File: src/rtl/pc_sequencer.sv
// pc_sequencer
// Run-control sequencer for the pico MIPS program counter and register-file
// write path. Each cycle it decides whether the PC advances, takes a relative
// branch or holds. Multi-cycle instructions are stretched with a stall
// counter. Execution stops on a HALT opcode, an external halt request or an
// address breakpoint.
//
// Ports
//   clk_i            : single clock, all state updates on the rising edge
//   reset_i          : synchronous active-high reset
//   run_i / step_i   : start continuous / single-instruction execution from IDLE
//   halt_req_i       : level request to stop at the next instruction boundary
//   addr_i           : current PC value
//   is_branch_i      : decoded instruction is a conditional relative branch
//   branch_cond_i    : branch condition flag for the current instruction
//   is_multi_i       : decoded instruction is multi-cycle
//   is_halt_i        : decoded instruction is HALT
//   bp_en_i          : breakpoint enable
//   bp_addr_i        : breakpoint address
//   pc_halt_o        : hold the PC this cycle
//   pc_rel_branch_o  : PC takes its relative offset this cycle
//   reg_we_o         : register-file write enable for the retiring instruction
//   retire_o         : one-cycle pulse per retired instruction
//   bp_hit_o         : one-cycle pulse when a breakpoint stops execution
//   halted_o         : core stopped by a HALT opcode
//   busy_o           : sequencer is in RUN or STALL
//   retired_cnt_o    : retired-instruction count, wraps modulo 2^CntSz
module pc_sequencer #(
   parameter int AddrSz    = 6,
   parameter int MulCycles = 4,
   parameter int CntSz     = 16
) (
   input  logic              clk_i,
   input  logic              reset_i,
   input  logic              run_i,
   input  logic              step_i,
   input  logic              halt_req_i,
   input  logic [AddrSz-1:0] addr_i,
   input  logic              is_branch_i,
   input  logic              branch_cond_i,
   input  logic              is_multi_i,
   input  logic              is_halt_i,
   input  logic              bp_en_i,
   input  logic [AddrSz-1:0] bp_addr_i,
   output logic              pc_halt_o,
   output logic              pc_rel_branch_o,
   output logic              reg_we_o,
   output logic              retire_o,
   output logic              bp_hit_o,
   output logic              halted_o,
   output logic              busy_o,
   output logic [CntSz-1:0]  retired_cnt_o
);

   localparam int StallW = $clog2(MulCycles);
   // The RUN cycle is the first of the multi-cycle instruction and the
   // counter reaching zero marks the last, hence the load of MulCycles-2.
   localparam logic [StallW-1:0] StallLoad = StallW'(MulCycles - 2);

   typedef enum logic [1:0] {
      IDLE,
      RUN,
      STALL,
      HALTED
   } state_e;

   state_e             state_q, state_d;
   logic               stepMode_q, stepMode_d;
   logic               bpSkip_q, bpSkip_d;
   logic [StallW-1:0]  stallCnt_q, stallCnt_d;
   logic [CntSz-1:0]   retiredCnt_q, retiredCnt_d;
   logic               bpMatch;

   assign bpMatch = bp_en_i && (addr_i == bp_addr_i) && !bpSkip_q;

   // State register and the retired-instruction counter.
   always_ff @(posedge clk_i) begin
      if (reset_i) begin
         state_q      <= IDLE;
         stepMode_q   <= 1'b0;
         bpSkip_q     <= 1'b0;
         stallCnt_q   <= '0;
         retiredCnt_q <= '0;
      end else begin
         state_q      <= state_d;
         stepMode_q   <= stepMode_d;
         bpSkip_q     <= bpSkip_d;
         stallCnt_q   <= stallCnt_d;
         retiredCnt_q <= retiredCnt_d;
      end
   end

   // Next-state and strobe decode. Strobes are combinational so they act on
   // the same edge the PC updates. While reset is asserted the strobes are
   // forced to their idle values so a reset landing on a final STALL cycle
   // cannot produce a partial retire.
   always_comb begin
      state_d         = state_q;
      stepMode_d      = stepMode_q;
      bpSkip_d        = bpSkip_q;
      stallCnt_d      = stallCnt_q;
      pc_halt_o       = 1'b1;
      pc_rel_branch_o = 1'b0;
      reg_we_o        = 1'b0;
      retire_o        = 1'b0;
      bp_hit_o        = 1'b0;

      case (state_q)
         IDLE: begin
            if (run_i) begin
               state_d    = RUN;
               stepMode_d = 1'b0;
            end else if (step_i) begin
               state_d    = RUN;
               stepMode_d = 1'b1;
            end
         end
         RUN: begin
            if (is_halt_i) begin
               state_d = HALTED;
            end else if (halt_req_i) begin
               state_d = IDLE;
            end else if (bpMatch) begin
               bp_hit_o = 1'b1;
               bpSkip_d = 1'b1;
               state_d  = IDLE;
            end else if (is_multi_i) begin
               stallCnt_d = StallLoad;
               state_d    = STALL;
            end else begin
               pc_halt_o       = 1'b0;
               retire_o        = 1'b1;
               pc_rel_branch_o = is_branch_i & branch_cond_i;
               reg_we_o        = !is_branch_i;
               bpSkip_d        = 1'b0;
               state_d         = stepMode_q ? IDLE : RUN;
            end
         end
         STALL: begin
            if (stallCnt_q == '0) begin
               pc_halt_o = 1'b0;
               reg_we_o  = 1'b1;
               retire_o  = 1'b1;
               bpSkip_d  = 1'b0;
               state_d   = stepMode_q ? IDLE : RUN;
            end else begin
               stallCnt_d = stallCnt_q - 1'b1;
            end
         end
         HALTED: begin
            state_d = HALTED;
         end
         default: begin
            state_d = IDLE;
         end
      endcase

      if (reset_i) begin
         pc_halt_o       = 1'b1;
         pc_rel_branch_o = 1'b0;
         reg_we_o        = 1'b0;
         retire_o        = 1'b0;
         bp_hit_o        = 1'b0;
      end

      retiredCnt_d = retiredCnt_q + {{(CntSz-1){1'b0}}, retire_o};
   end

   assign halted_o      = (state_q == HALTED);
   assign busy_o        = (state_q == RUN) || (state_q == STALL);
   assign retired_cnt_o = retiredCnt_q;

endmodule

File: config.mk
export PLATFORM = asap7
export DESIGN_NAME = pc_sequencer
export DESIGN_NICKNAME = d
export VERILOG_FILES = /design/src/rtl/pc_sequencer.sv
export SDC_FILE = /design/constraint.sdc
export NUM_CORES = 1
export LEC_CHECK = 0
export ABC_CLOCK_PERIOD_IN_PS = 275
export BUFFER_PORTS_ARGS = -buffer_cell BUFx3_ASAP7_75t_R
export CORE_UTILIZATION = 45
export CORNER = TC
export DETAILED_ROUTE_END_ITERATION = 7
export PLACE_DENSITY = 0.8
export SKIP_LAST_GASP = 1
export SYNTH_ARGS = -nofsm -noshare
export SYNTH_HDL_FRONTEND = slang
export SYNTH_SLANG_ARGS = --single-unit
File: constraint.sdc
# times in ps, capacitances in fF
create_clock -name clk_i -period 275 [get_ports clk_i]
set_input_delay 55 -clock clk_i [delete_from_list [all_inputs] [get_ports clk_i]]
set_output_delay 55 -clock clk_i [all_outputs]
set_load 0.5 [all_outputs]
# Word level (Yosys, flattened, before mapping)
# Cells that the tools add are included.
op_classes:
  reduce_logical: 13
  n_mux: 54
  n_eq_ne: 12
  bitwise: 1
  add_sub_neg: 2
op_table:
  columns: ["cell", "count"]
  rows:
  - ["$mux 1", 36]
  - ["$mux 2", 12]
  - ["$add 16x1->16", 1]
  - ["$ne 2x2->1 const B", 6]
  - ["$pmux 1 s2", 4]
  - ["$pmux 2 s4", 1]
  - ["$eq 6x6->1", 1]
  - ["$ne 3x3->1 const B", 2]
  - ["$reduce_and 6->1", 1]
  - ["$reduce_and 5->1", 1]
  - ["$eq 2x2->1 const B", 2]
  - ["$logic_not 2->1", 2]
  - ["$pmux 2 s2", 1]
  - ["$reduce_and 2->1", 2]
  - ["$reduce_bool 2->1", 2]
  - ["$eq 2x1->1 const B", 1]
  - ["$logic_and 1x1->1", 2]
  - ["$logic_not 1->1", 2]
  - ["$sub 2x1->2 const B", 1]
  - ["$and 1x1->1", 1]
  - ["$logic_or 1x1->1", 1]
totals:
  regBits: 22
  input_bits: 22

# Depth between registers and ports, before layout
# Gate-level depths: netlist of run 1.
depth:
  ltp_word: 9
  ltp_mapped: 7
  mapped_depth_nobuf: 6

# Worst setup path before layout of run 1
# Ideal clock, no wire load.
synth_path:
  path_type: "reg-to-reg"
  start: "reg state_q[1]"
  end: "reg retiredCnt_q[2] (netlist: retired_cnt_o[2])"
  t_arrival_ps: 278.5
  slack_ps: -23.9
  path_stages_with_launch: 8
  path_cell_list: "DFFHQNx1 -> INVx4 -> OR5x1 -> AO22x1 -> BUFx3 -> OR4x1 -> NAND2x1 -> AND3x1"
synth_between:
  elab_chain_cells: 4
synth_lines:
  columns: ["item", "line_no", "text"]
  rows:
  - ["from (decl)", "67", "state_e state_q, state_d;"]
  - ["from (signal assigned)", "85", "state_q <= state_d;"]
  - ["$eq 2x2->1 / $eq 2x1->1 (equally long branches)", "108", "case (state_q)"]
  - ["$pmux 1 s2 (*)", "108", null]
  - ["$mux 1 (*)", "158", "if (reset_i) begin"]
  - ["$add 16x1->16 (*)", "166", "retiredCnt_d = retiredCnt_q + {{(CntSz-1){1'b0}}, retire_o};"]
  - ["to (signal assigned)", "89", "retiredCnt_q <= retiredCnt_d;"]
  - ["to (decl)", "71", "logic [CntSz-1:0] retiredCnt_q, retiredCnt_d;"]
# Mark *: on every way between the ends. The rest lies on a longest branch, timed or not.
# A chain may end at the register's enable or synchronous reset.

# Worst setup path in the final report of run 1
layout_path:
  start: "reg state_q[1]"
  end: "out reg_we_o"
layout_between:
  elab_chain_cells: 3
layout_lines:
  columns: ["item", "line_no", "text"]
  rows:
  - ["$eq 2x2->1 / $eq 2x1->1 (equally long branches)", "108", null]
  - ["$pmux 1 s2 (*)", "108", null]
  - ["$mux 1 (*)", "158", null]
  - ["to (decl)", "47", "output logic reg_we_o,"]
# Marked as above.

==> impl_metrics.csv, run 1 <==
group,metric,value,unit
route,dr_total_vias,1675,
floorplan,start_util,47.6,%
critical_path,r2r_cells,8,
power_and_ir_drop,peakVddDrop,3.08,mV
cells_and_area,drive_above_1_share,53.4,%
sta,clock_skew,5.31,ps
sta,slew_viol_final,0,
sta,min_period_over_period,117,%
worst_hold_path,holdPathEnd,"bpSkip_q$_SDFFE_PP0P_",
clock_network,cts_made_buffers,3,
route,drt-wirelength-per-cell,1.63,um
critical_path,r2r-end,"retired_cnt_o[6]$_SDFF_PP0_",
worst_hold_path,holdPathStages,2,
synthesis,synth-main-ff-cell,"DFFHQNx1",
cells_and_area,layout.nets,259,
critical_path,rr_startpoint,"state_q[1]$_SDFFE_PP0P_",
critical_path,crit_required,220,ps
floorplan,die_area,72.7,sq um
floorplan,fp.dieW,8.53,um
sta,layout_min_cycle_time,322,ps
critical_path,worstSetupPathType,"flop to primary output",
critical_path,crit_path_start_kind,"flop",
sta,rsz0062_at_grt,"true",
floorplan,fp.coreArea,40.2,sq um
synthesis,synth_nets,179,
clock_network,clockBufferDepth,2,
cells_and_area,diodes,0,
clock_network,h-tree-depth,1,
route,vias_per_cell,5.94,
power_and_ir_drop,total_power,0.000189,W
power_and_ir_drop,p_leak,30.5,nW
critical_path,r2r_slack,-33,ps
route,first_iter_violations,19,
global_route,grt_pass1_wl,744,um
synthesis,yosysWarnings,1,
placement,gp_congestion,0.534,
synthesis,syn_area,19.2,sq um
cells_and_area,fill_cells,210,
sta,max_freq,3100,MHz
global_route,grt.m4_usage,3.19,%
cells_and_area,multi_input_area,11.7,sq um
floorplan,rows,23,
worst_hold_path,hp-start,"reset_i",
placement,place.port_buffers,44,
synthesis,synth_cells,157,
clock_network,cts_tree,"done",
status,outcome,"finished, violations left",
floorplan,pin_count,45,
global_route,grt_max_degree,20,
critical_path,arrival,267,ps
status,violations,"setup timing",
global_route,grt_usage,8.26,%
sta,fin_ws,-47.2,ps
critical_path,endpoint_kind,"primary output",
flow_run,drv_cap,0,
route,drcViolationCount,0,
clock_network,cts-root-buf,"BUFx2",
placement,hpwl,347,um
global_route,grt-busiest-layer,"M3",
cells_and_area,seqCellArea,6.43,sq um
critical_path,crit_fanout,4,
synthesis,ys_seq_area_share,33.5,%
sta,finalSetupViolations,18,
clock_network,insertion_delay,50,ps
synthesis,synth_cell_types,30,
worst_hold_path,min-delay-path-class,"primary input to flop",
route,drt-pass1-iter-count,2,
synthesis,syn_avg_cell_area,0.122,sq um
clock_network,clk_pin_slew,41,ps
sta,relSlewSlack,84.0,%
synthesis,async_flop_share,0,%
placement,place_ws,-32.6,ps
global_route,grt_pass1_vias,1699,
sta,max_slew.worst_pin.slew,51.1,ps
power_and_ir_drop,power_density,6720,nW/um^2
global_route,gr-total-overflow,0,
global_route,m3_usage,18.9,%
route,drtAntennaViolNets,0,
cells_and_area,syn2layout_area_growth,46.6,%
synthesis,yosys_register_bits,22,
floorplan,chipHeight,8.53,um
sta,hold_viol_final,0,
route,routed_wl,460,um
global_route,grt_util_m2,15.1,%
clock_network,cts_sinks,22,
cell type report:
cell class | instances | share of cell area (%)
tap | 46 | 4.77
inverter | 28 | 4.51
clock buffer | 3 | 0.778
clock inverter | 1 | 0.259
sequential | 22 | 22.9
multi-input combinational | 103 | 41.5
timing repair buffer | 79 | 25.3
where the power goes:
group          internal (W)  total (W)  leakage, nW  switching, W
Combinational     0.0000278  0.0000470         25.4     0.0000192
Clock             0.0000129  0.0000440        0.281     0.0000311
Sequential        0.0000962  0.0000978         4.89    0.00000162
worst max-delay path by stage:
stage                                              end               startpoint
after floorplan           retired_cnt_o[15]$_SDFF_PP0_  state_q[1]$_SDFFE_PP0P_
after global placement                 pc_rel_branch_o             bp_addr_i[2]
after detailed placement               pc_rel_branch_o                addr_i[3]
after CTS                                     reg_we_o  state_q[1]$_SDFFE_PP0P_
after global routing                          reg_we_o  state_q[1]$_SDFFE_PP0P_
final                                         reg_we_o  state_q[1]$_SDFFE_PP0P_
metal layers:
layer	part of all wire (%)	wire, um
M7	0	0
M6	0	0
M5	4.8	22
M4	8.9	41
M3	53	243
M2	33	152
cell families after synthesis:
logic type / Yosys count / synth area share, %
XOR/XNOR: 13 / 10.9
AND/OR/NAND/NOR: 73 / 35.8
AO/OA/AOI/OAI: 17 / 11.4
flip-flops: 22 / 33.5
buffers and inverters: 32 / 8.44
stage by stage:
stage               hold slack (ps)  setup TNS (ps)  instances  cell area [sq um]  utilization, %
finish                         8.88            -404        282               28.1            69.9
global route                   6.10            -513        282               28.1            69.9
CTS                            8.35            -352        278               27.6            68.5
detailed placement             58.2            -340        265               26.0            64.7
global placement               59.4            -295        265               26.0            64.7
floorplan                      49.7           -31.6        157               19.3               -
critical path, stage by stage (launching register included):
cell and delay, ps:
DFFHQNx2 73, INVx4 12, OR5x1 44, AO22x2 35
NOR2x2 15, OA21x2 23, BUFx3 16
flip-flops by register name, indices dropped and copies added (netlist names):
signal         cells
bpSkip_q           1
retired_cnt_o     16
stallCnt_q         2
state_q            2
stepMode_q         1
Yosys cell counts, types with 2 or more instances:
cell / instances / area, sq um
OR2x2: 3 / 0.262
AND3x2: 2 / 0.204
DFFHQNx1: 22 / 6.42
OR3x1: 17 / 1.49
OR5x1: 2 / 0.233
AND5x1: 3 / 0.350
BUFx2: 2 / 0.146
INVx1: 27 / 1.18
AO21x1: 6 / 0.525
AND3x1: 12 / 1.05
OR4x2: 2 / 0.233
NOR2x1: 5 / 0.437
AO31x2: 3 / 0.700
NAND2x1: 9 / 0.787
OA21x2: 3 / 0.306
AND2x2: 8 / 0.700
OR4x1: 4 / 0.408
XNOR2x2: 12 / 1.92
AND4x1: 4 / 0.408
placed cells by master, fill, tap and decap left out:
cell type	Yosys	layout
AND2x2	8	8
AND3x1	12	12
AND3x2	2	2
AND4x1	4	2
AND4x2	0	2
AND5x1	3	1
AND5x2	0	2
AO21x1	6	6
AO22x2	0	1
AO31x2	3	3
AO32x1	1	1
AOI211x1	1	1
AOI21x1	1	1
BUFx2	2	3
BUFx3	1	75
BUFx4f	1	1
BUFx6f	0	3
DFFHQNx1	22	21
DFFHQNx2	0	1
INVx1	27	27
INVx3	0	1
INVx4	1	1
NAND2x1	9	9
NOR2x1	5	5
NOR2x2	1	1
NOR3x2	0	1
OA21x2	3	3
OAI21x1	1	1
OR2x2	3	3
OR3x1	17	17
OR4x1	4	4
OR4x2	2	2
OR5x1	2	2
XNOR2x2	12	12
XOR2x2	1	1
timing repair:
action | 4_1_cts | 5_1_grt
hold buffers | 0 | 0
setup buffers | 9 | 4
endpoints found under the setup margin | 13 | 20
pin swaps | 5 | 2
resized for setup | 6 | 2
Note: power is estimated with default switching activity, not from simulation.
==> run 2, diff against run 1 <==
- CTS_BUF_LIST: not set -> BUFx4_ASAP7_75t_R BUFx8_ASAP7_75t_R
==> run 2 against run 1 <==
The flow still finishes with violations (setup timing); sequential share of layout area is 0.21 points lower; clock skew fell by 2.0 ps; cell count rose by 0.71%; design area increased by 0.93%; via count up 3.5%; largest power group unchanged.
==> impl_metrics.csv, run 2 (synthesis gave the netlist of run 1 again) <==
group,metric,value,unit
sta,max_slew.worst_pin.slew,50.9,ps
sta,slew_viol_final,0,
power_and_ir_drop,power.share.combinational,23.9,%
floorplan,rows,23,
clock_network,cts_tree,"done",
critical_path,worstPathCellList,"INVx4 > OR5x1 > AO22x2 > NOR2x2 > OA21x2 > BUFx3",
sta,max_freq,3100,MHz
route,routed_wl,476,um
critical_path,crit_fanout,4,
sta,min_period_over_period,117,%
clock_network,clk_pin_slew,26,ps
flow_run,drv_cap,0,
route,first_iter_violations,24,
route,drtAntennaViolNets,0,
sta,relSlewSlack,84.1,%
critical_path,arrival,268,ps
power_and_ir_drop,p_leak,31.1,nW
status,outcome,"finished, violations left",
global_route,grt_pass1_wl,738,um
route,dr_total_vias,1733,
power_and_ir_drop,peakVddDrop,3.50,mV
floorplan,chipHeight,8.53,um
critical_path,crit_path_start_kind,"flop",
clock_network,h-tree-depth,1,
critical_path,crit_required,220,ps
cells_and_area,multi_input_area,11.7,sq um
placement,hpwl,347,um
cells_and_area,diodes,0,
placement,place_ws,-32.6,ps
route,vias_per_cell,6.10,
cells_and_area,layout.nets,261,
route,drt-pass1-iter-count,3,
critical_path,worstSetupPathType,"flop to primary output",
floorplan,fp.coreArea,40.2,sq um
power_and_ir_drop,power_density,6950,nW/um^2
cells_and_area,fill_cells,208,
critical_path,slowest_stage,"DFFHQNx2",
cells_and_area,largest_reg_flops,16,
sta,fin_ws,-48.1,ps
status,violations,"setup timing",
global_route,grt_pass1_vias,1694,
worst_hold_path,min-delay-path-class,"primary input to flop",
clock_network,insertion_delay,54,ps
power_and_ir_drop,seqPwrFrac,49.7,%
critical_path,endpoint_kind,"primary output",
clock_network,cts_made_buffers,3,
global_route,grt_usage,8.16,%
power_and_ir_drop,p_int,0.000146,W
floorplan,pin_count,45,
cells_and_area,layout_commonest_cell,"BUFx3",
clock_network,cts-root-buf,"BUFx4",
global_route,grt_max_degree,20,
power_and_ir_drop,swShare,26.1,%
cells_and_area,drive_above_1_share,53.8,%
critical_path,r2r_slack,-32,ps
sta,finalSetupViolations,16,
clock_network,cts_sinks,22,
floorplan,die_area,72.7,sq um
clock_network,clockBufferDepth,2,
floorplan,start_util,47.6,%
power_and_ir_drop,p_sw,0.0000515,W
critical_path,cpPeakStageDelay,68,ps
global_route,gr-total-overflow,0,
floorplan,fp.dieW,8.53,um
route,drcViolationCount,0,
cells_and_area,layout_common_cells,"BUFx3 (77), INVx1 (27), DFFHQNx1 (21)",
sta,hold_viol_final,0,
cells_and_area,syn2layout_area_growth,48.0,%
cells_and_area,seqCellArea,6.43,sq um
sta,clock_skew,3.28,ps
sta,hold_ws,9.72,ps
placement,gp_congestion,0.534,
sta,timing.setup.tns,-432,ps
clock_network,cts_hold_buf,0,
placement,dp_cells,265,
route,drt-wirelength-per-cell,1.68,um
cells_and_area,fin_cells,284,
placement,place.port_buffers,44,
sta,rsz0062_at_grt,"true",
sta,layout_min_cycle_time,323,ps
power_and_ir_drop,pwr-share-clk,26.4,%
## run 2: cell types whose count changed in the layout (fill, tap and decap cells not counted)
cell | previous run | this run
BUFx2 | 3 | 0
BUFx4 | 0 | 3
BUFx3 | 75 | 77
## run 2: power by group through the flow
stage          registers, W  clock network [W]  logic [W]
2_1_floorplan      0.000102                  0  0.0000224
3_3_place_gp       0.000102                  0  0.0000392
3_5_place_dp       0.000102                  0  0.0000398
4_1_cts           0.0000980          0.0000525  0.0000445
5_1_grt           0.0000981          0.0000549  0.0000488
6_report          0.0000981          0.0000521  0.0000471
## run 2: layer usage
metal | share of wire (%) | GRT usage, % | vias to the layer above | wire, um
M1 | - | - | 690 | -
M2 | 32 | 15.2 | 900 | 151
M3 | 54 | 18.4 | 111 | 257
M4 | 9.2 | 3.19 | 32 | 44
M5 | 4.8 | 2.60 | 0 | 23
M6 | 0 | 0 | 0 | 0
M7 | 0 | 0 | - | 0
## run 2: what timing repair did
| action | 4_1_cts | 5_1_grt |
|---|---|---|
| setup endpoints to repair | 12 | 20 |
| setup buffers | 9 | 6 |
| endpoints found under the hold margin | 0 | 0 |
| resized for setup | 5 | 3 |
| pin swaps | 4 | 3 |
## run 2: worst max-delay path, delay by kind of cell, from the launching register on
kind | cells | cell delay, ps
AO/OA/AOI/OAI | 2 | 59
buffers and inverters | 2 | 27
flip-flops | 1 | 68
AND/OR/NAND/NOR | 2 | 60
## run 2: path summary, 6_finish.rpt
check | from | to | depth (start not counted)
worst max-delay path | state_q[1]$_SDFFE_PP0P_ | reg_we_o | 6
worst min-delay path | reset_i | bpSkip_q$_SDFFE_PP0P_ | 2
worst max register to register | state_q[1]$_SDFFE_PP0P_ | retired_cnt_o[6]$_SDFF_PP0_ | 8
worst min register to register | stepMode_q$_SDFFE_PP0P_ | stepMode_q$_SDFFE_PP0P_ | 1
## run 2: final cells by class
class | count | share of cell area (%)
tap | 46 | 4.73
timing repair buffer | 81 | 25.7
multi-input combinational | 103 | 41.1
clock inverter | 1 | 0.257
clock buffer | 3 | 1.08
inverter | 28 | 4.47
sequential | 22 | 22.7
## run 2: metrics by stage
| step | power, W | utilization [%] | cell area [sq um] |
|---|---|---|---|
| after CTS | 0.000195 | 68.4 | 27.5 |
| after detailed placement | 0.000142 | 64.7 | 26.0 |
| after global routing | 0.000202 | 70.5 | 28.4 |
| final | 0.000197 | 70.5 | 28.4 |
| after global placement | 0.000141 | 64.7 | 26.0 |
| after floorplan | 0.000125 | - | 19.3 |
==> run 3, diff against run 2 <==
- RECOVER_POWER: not set -> 50
==> run 3 against run 2 <==
The run still ends with setup timing unresolved; cell count is the same; sequential share of layout area is 0.12 points higher; clock power about the same; first-iteration DRC count decreased by 63%; non-clock buffer count is the same; sequential power is essentially flat; register-to-register slack barely moved; largest cell class unchanged; core utilization fell by 0.36 points; setup slack better by 0.39 ps.
==> impl_metrics.csv, run 3 (synthesis gave the netlist of run 1 again) <==
group,metric,value,unit
status,outcome,"finished, violations left",
status,violations,"setup timing",
clock_network,cts_sinks,22,
power_and_ir_drop,p_int,0.000145,W
sta,clock_skew,3.31,ps
clock_network,cts_hold_buf,0,
route,wl_m4,45,um
route,drcViolationCount,0,
flow_run,drv_cap,0,
worst_hold_path,min-delay-path-class,"primary input to flop",
sta,max_freq,3100,MHz
global_route,gr-total-overflow,0,
global_route,grt_pass1_wl,738,um
placement,place.port_buffers,44,
clock_network,clockBufferDepth,2,
clock_network,h-tree-depth,1,
cells_and_area,layout_common_cells,"BUFx3 (68), INVx1 (27), DFFHQNx1 (21)",
route,dr_total_vias,1725,
route,drtAntennaViolNets,0,
cells_and_area,fin_cells,284,
sta,rsz0062_at_grt,"true",
placement,hpwl,347,um
cells_and_area,syn2layout_area_growth,47.2,%
floorplan,fp.coreArea,40.2,sq um
clock_network,cts_made_buffers,3,
placement,dp_cells,265,
sta,min_period_over_period,117,%
route,drt-wirelength-per-cell,1.68,um
route,vias_per_cell,6.07,
route,wl_m2,151,um
floorplan,rows,23,
power_and_ir_drop,peakVddDrop,3.50,mV
sta,slew_viol_final,0,
sta,finalSetupViolations,16,
route,drt-pass1-iter-count,2,
global_route,grt_max_degree,20,
power_and_ir_drop,swShare,26.1,%
power_and_ir_drop,seqPwrFrac,49.8,%
critical_path,crit_fanout,4,
global_route,grt_usage,8.16,%
floorplan,start_util,47.6,%
power_and_ir_drop,pwr-share-clk,26.4,%
clock_network,insertion_delay,54,ps
cells_and_area,diodes,0,
clock_network,cts-root-buf,"BUFx4",
sta,hold_viol_final,0,
route,routed_wl,478,um
power_and_ir_drop,p_leak,30.5,nW
cells_and_area,drive_above_1_share,53.4,%
critical_path,arrival,268,ps
sta,relSlewSlack,84.1,%
critical_path,endpoint_kind,"primary output",
power_and_ir_drop,total_power,0.000197,W
cells_and_area,layout_commonest_cell,"BUFx3",
route,wl_m3,258,um
floorplan,chipHeight,8.53,um
floorplan,fp.dieW,8.53,um
route,first_iter_violations,9,
critical_path,crit_required,220,ps
critical_path,crit_path_start_kind,"flop",
sta,max_slew.worst_pin.slew,50.9,ps
clock_network,cts_tree,"done",
cells_and_area,layout.nets,261,
power_and_ir_drop,power_density,6980,nW/um^2
global_route,grt_pass1_vias,1694,
critical_path,worstSetupPathType,"flop to primary output",
power_and_ir_drop,p_sw,0.0000514,W
cells_and_area,largest_reg_flops,16,
placement,gp_congestion,0.534,
clock_network,clk_pin_slew,26,ps
sta,fin_ws,-47.7,ps
floorplan,pin_count,45,
power_and_ir_drop,power.share.combinational,23.8,%
floorplan,die_area,72.7,sq um
sta,layout_min_cycle_time,323,ps
## run 3: per-layer routing
layer | global-route usage (%) | part of all wire [%]
M2 | 15.2 | 32
M7 | 0 | 0
M5 | 2.60 | 4.8
M3 | 18.4 | 54
M6 | 0 | 0
M4 | 3.19 | 9.4
## run 3: what timing repair did
| item | CTS | global route |
|---|---|---|
| setup buffers | 9 | 6 |
| pin swaps | 4 | 3 |
| setup endpoints to repair | 12 | 20 |
| gates resized for setup | 5 | 3 |
## run 3: layout make-up
cell class / instances / area (sq um)
tap: 46 / 1.34
fill: 213 / 12.0
clock buffer: 3 / 0.306
clock inverter: 1 / 0.0729
multi-input combinational: 103 / 11.6
inverter: 28 / 1.27
timing repair buffer: 81 / 7.16
sequential: 22 / 6.43
## run 3: worst paths after layout
path / start / to / slack [ps] / cells past startpoint
worst min-delay path: reset_i / bpSkip_q$_SDFFE_PP0P_ / 9 / 2
worst min register to register: stepMode_q$_SDFFE_PP0P_ / stepMode_q$_SDFFE_PP0P_ / 58 / 1
worst max register to register: state_q[1]$_SDFFE_PP0P_ / retired_cnt_o[6]$_SDFF_PP0_ / -31 / 8
worst max-delay path: state_q[1]$_SDFFE_PP0P_ / reg_we_o / -48 / 6
## run 3: power by group through the flow
stage | logic [W] | registers (W) | clock network (W)
floorplan | 0.0000224 | 0.000102 | 0
global placement | 0.0000392 | 0.000102 | 0
detailed placement | 0.0000398 | 0.000102 | 0
CTS | 0.0000445 | 0.0000980 | 0.0000525
global route | 0.0000486 | 0.0000981 | 0.0000549
finish | 0.0000469 | 0.0000981 | 0.0000520
## run 3: stage by stage
step | setup TNS [ps] | setup slack (ps) | area, sq um | hold slack, ps | utilization, %
floorplan | -31.6 | -8.75 | 19.3 | 49.7 | -
global placement | -295 | -27.9 | 26.0 | 59.4 | 64.7
detailed placement | -340 | -32.6 | 26.0 | 58.2 | 64.7
CTS | -310 | -48.3 | 27.5 | 9.17 | 68.4
global route | -521 | -53.5 | 28.2 | 8.01 | 70.1
finish | -425 | -47.7 | 28.2 | 9.25 | 70.1
## run 3: critical path, stage by stage (launching register included)
cell and delay, ps:
DFFHQNx2 68, INVx4 12, OR5x1 45, AO22x2 35, NOR2x2 15, OA21x2 23, BUFx3 15
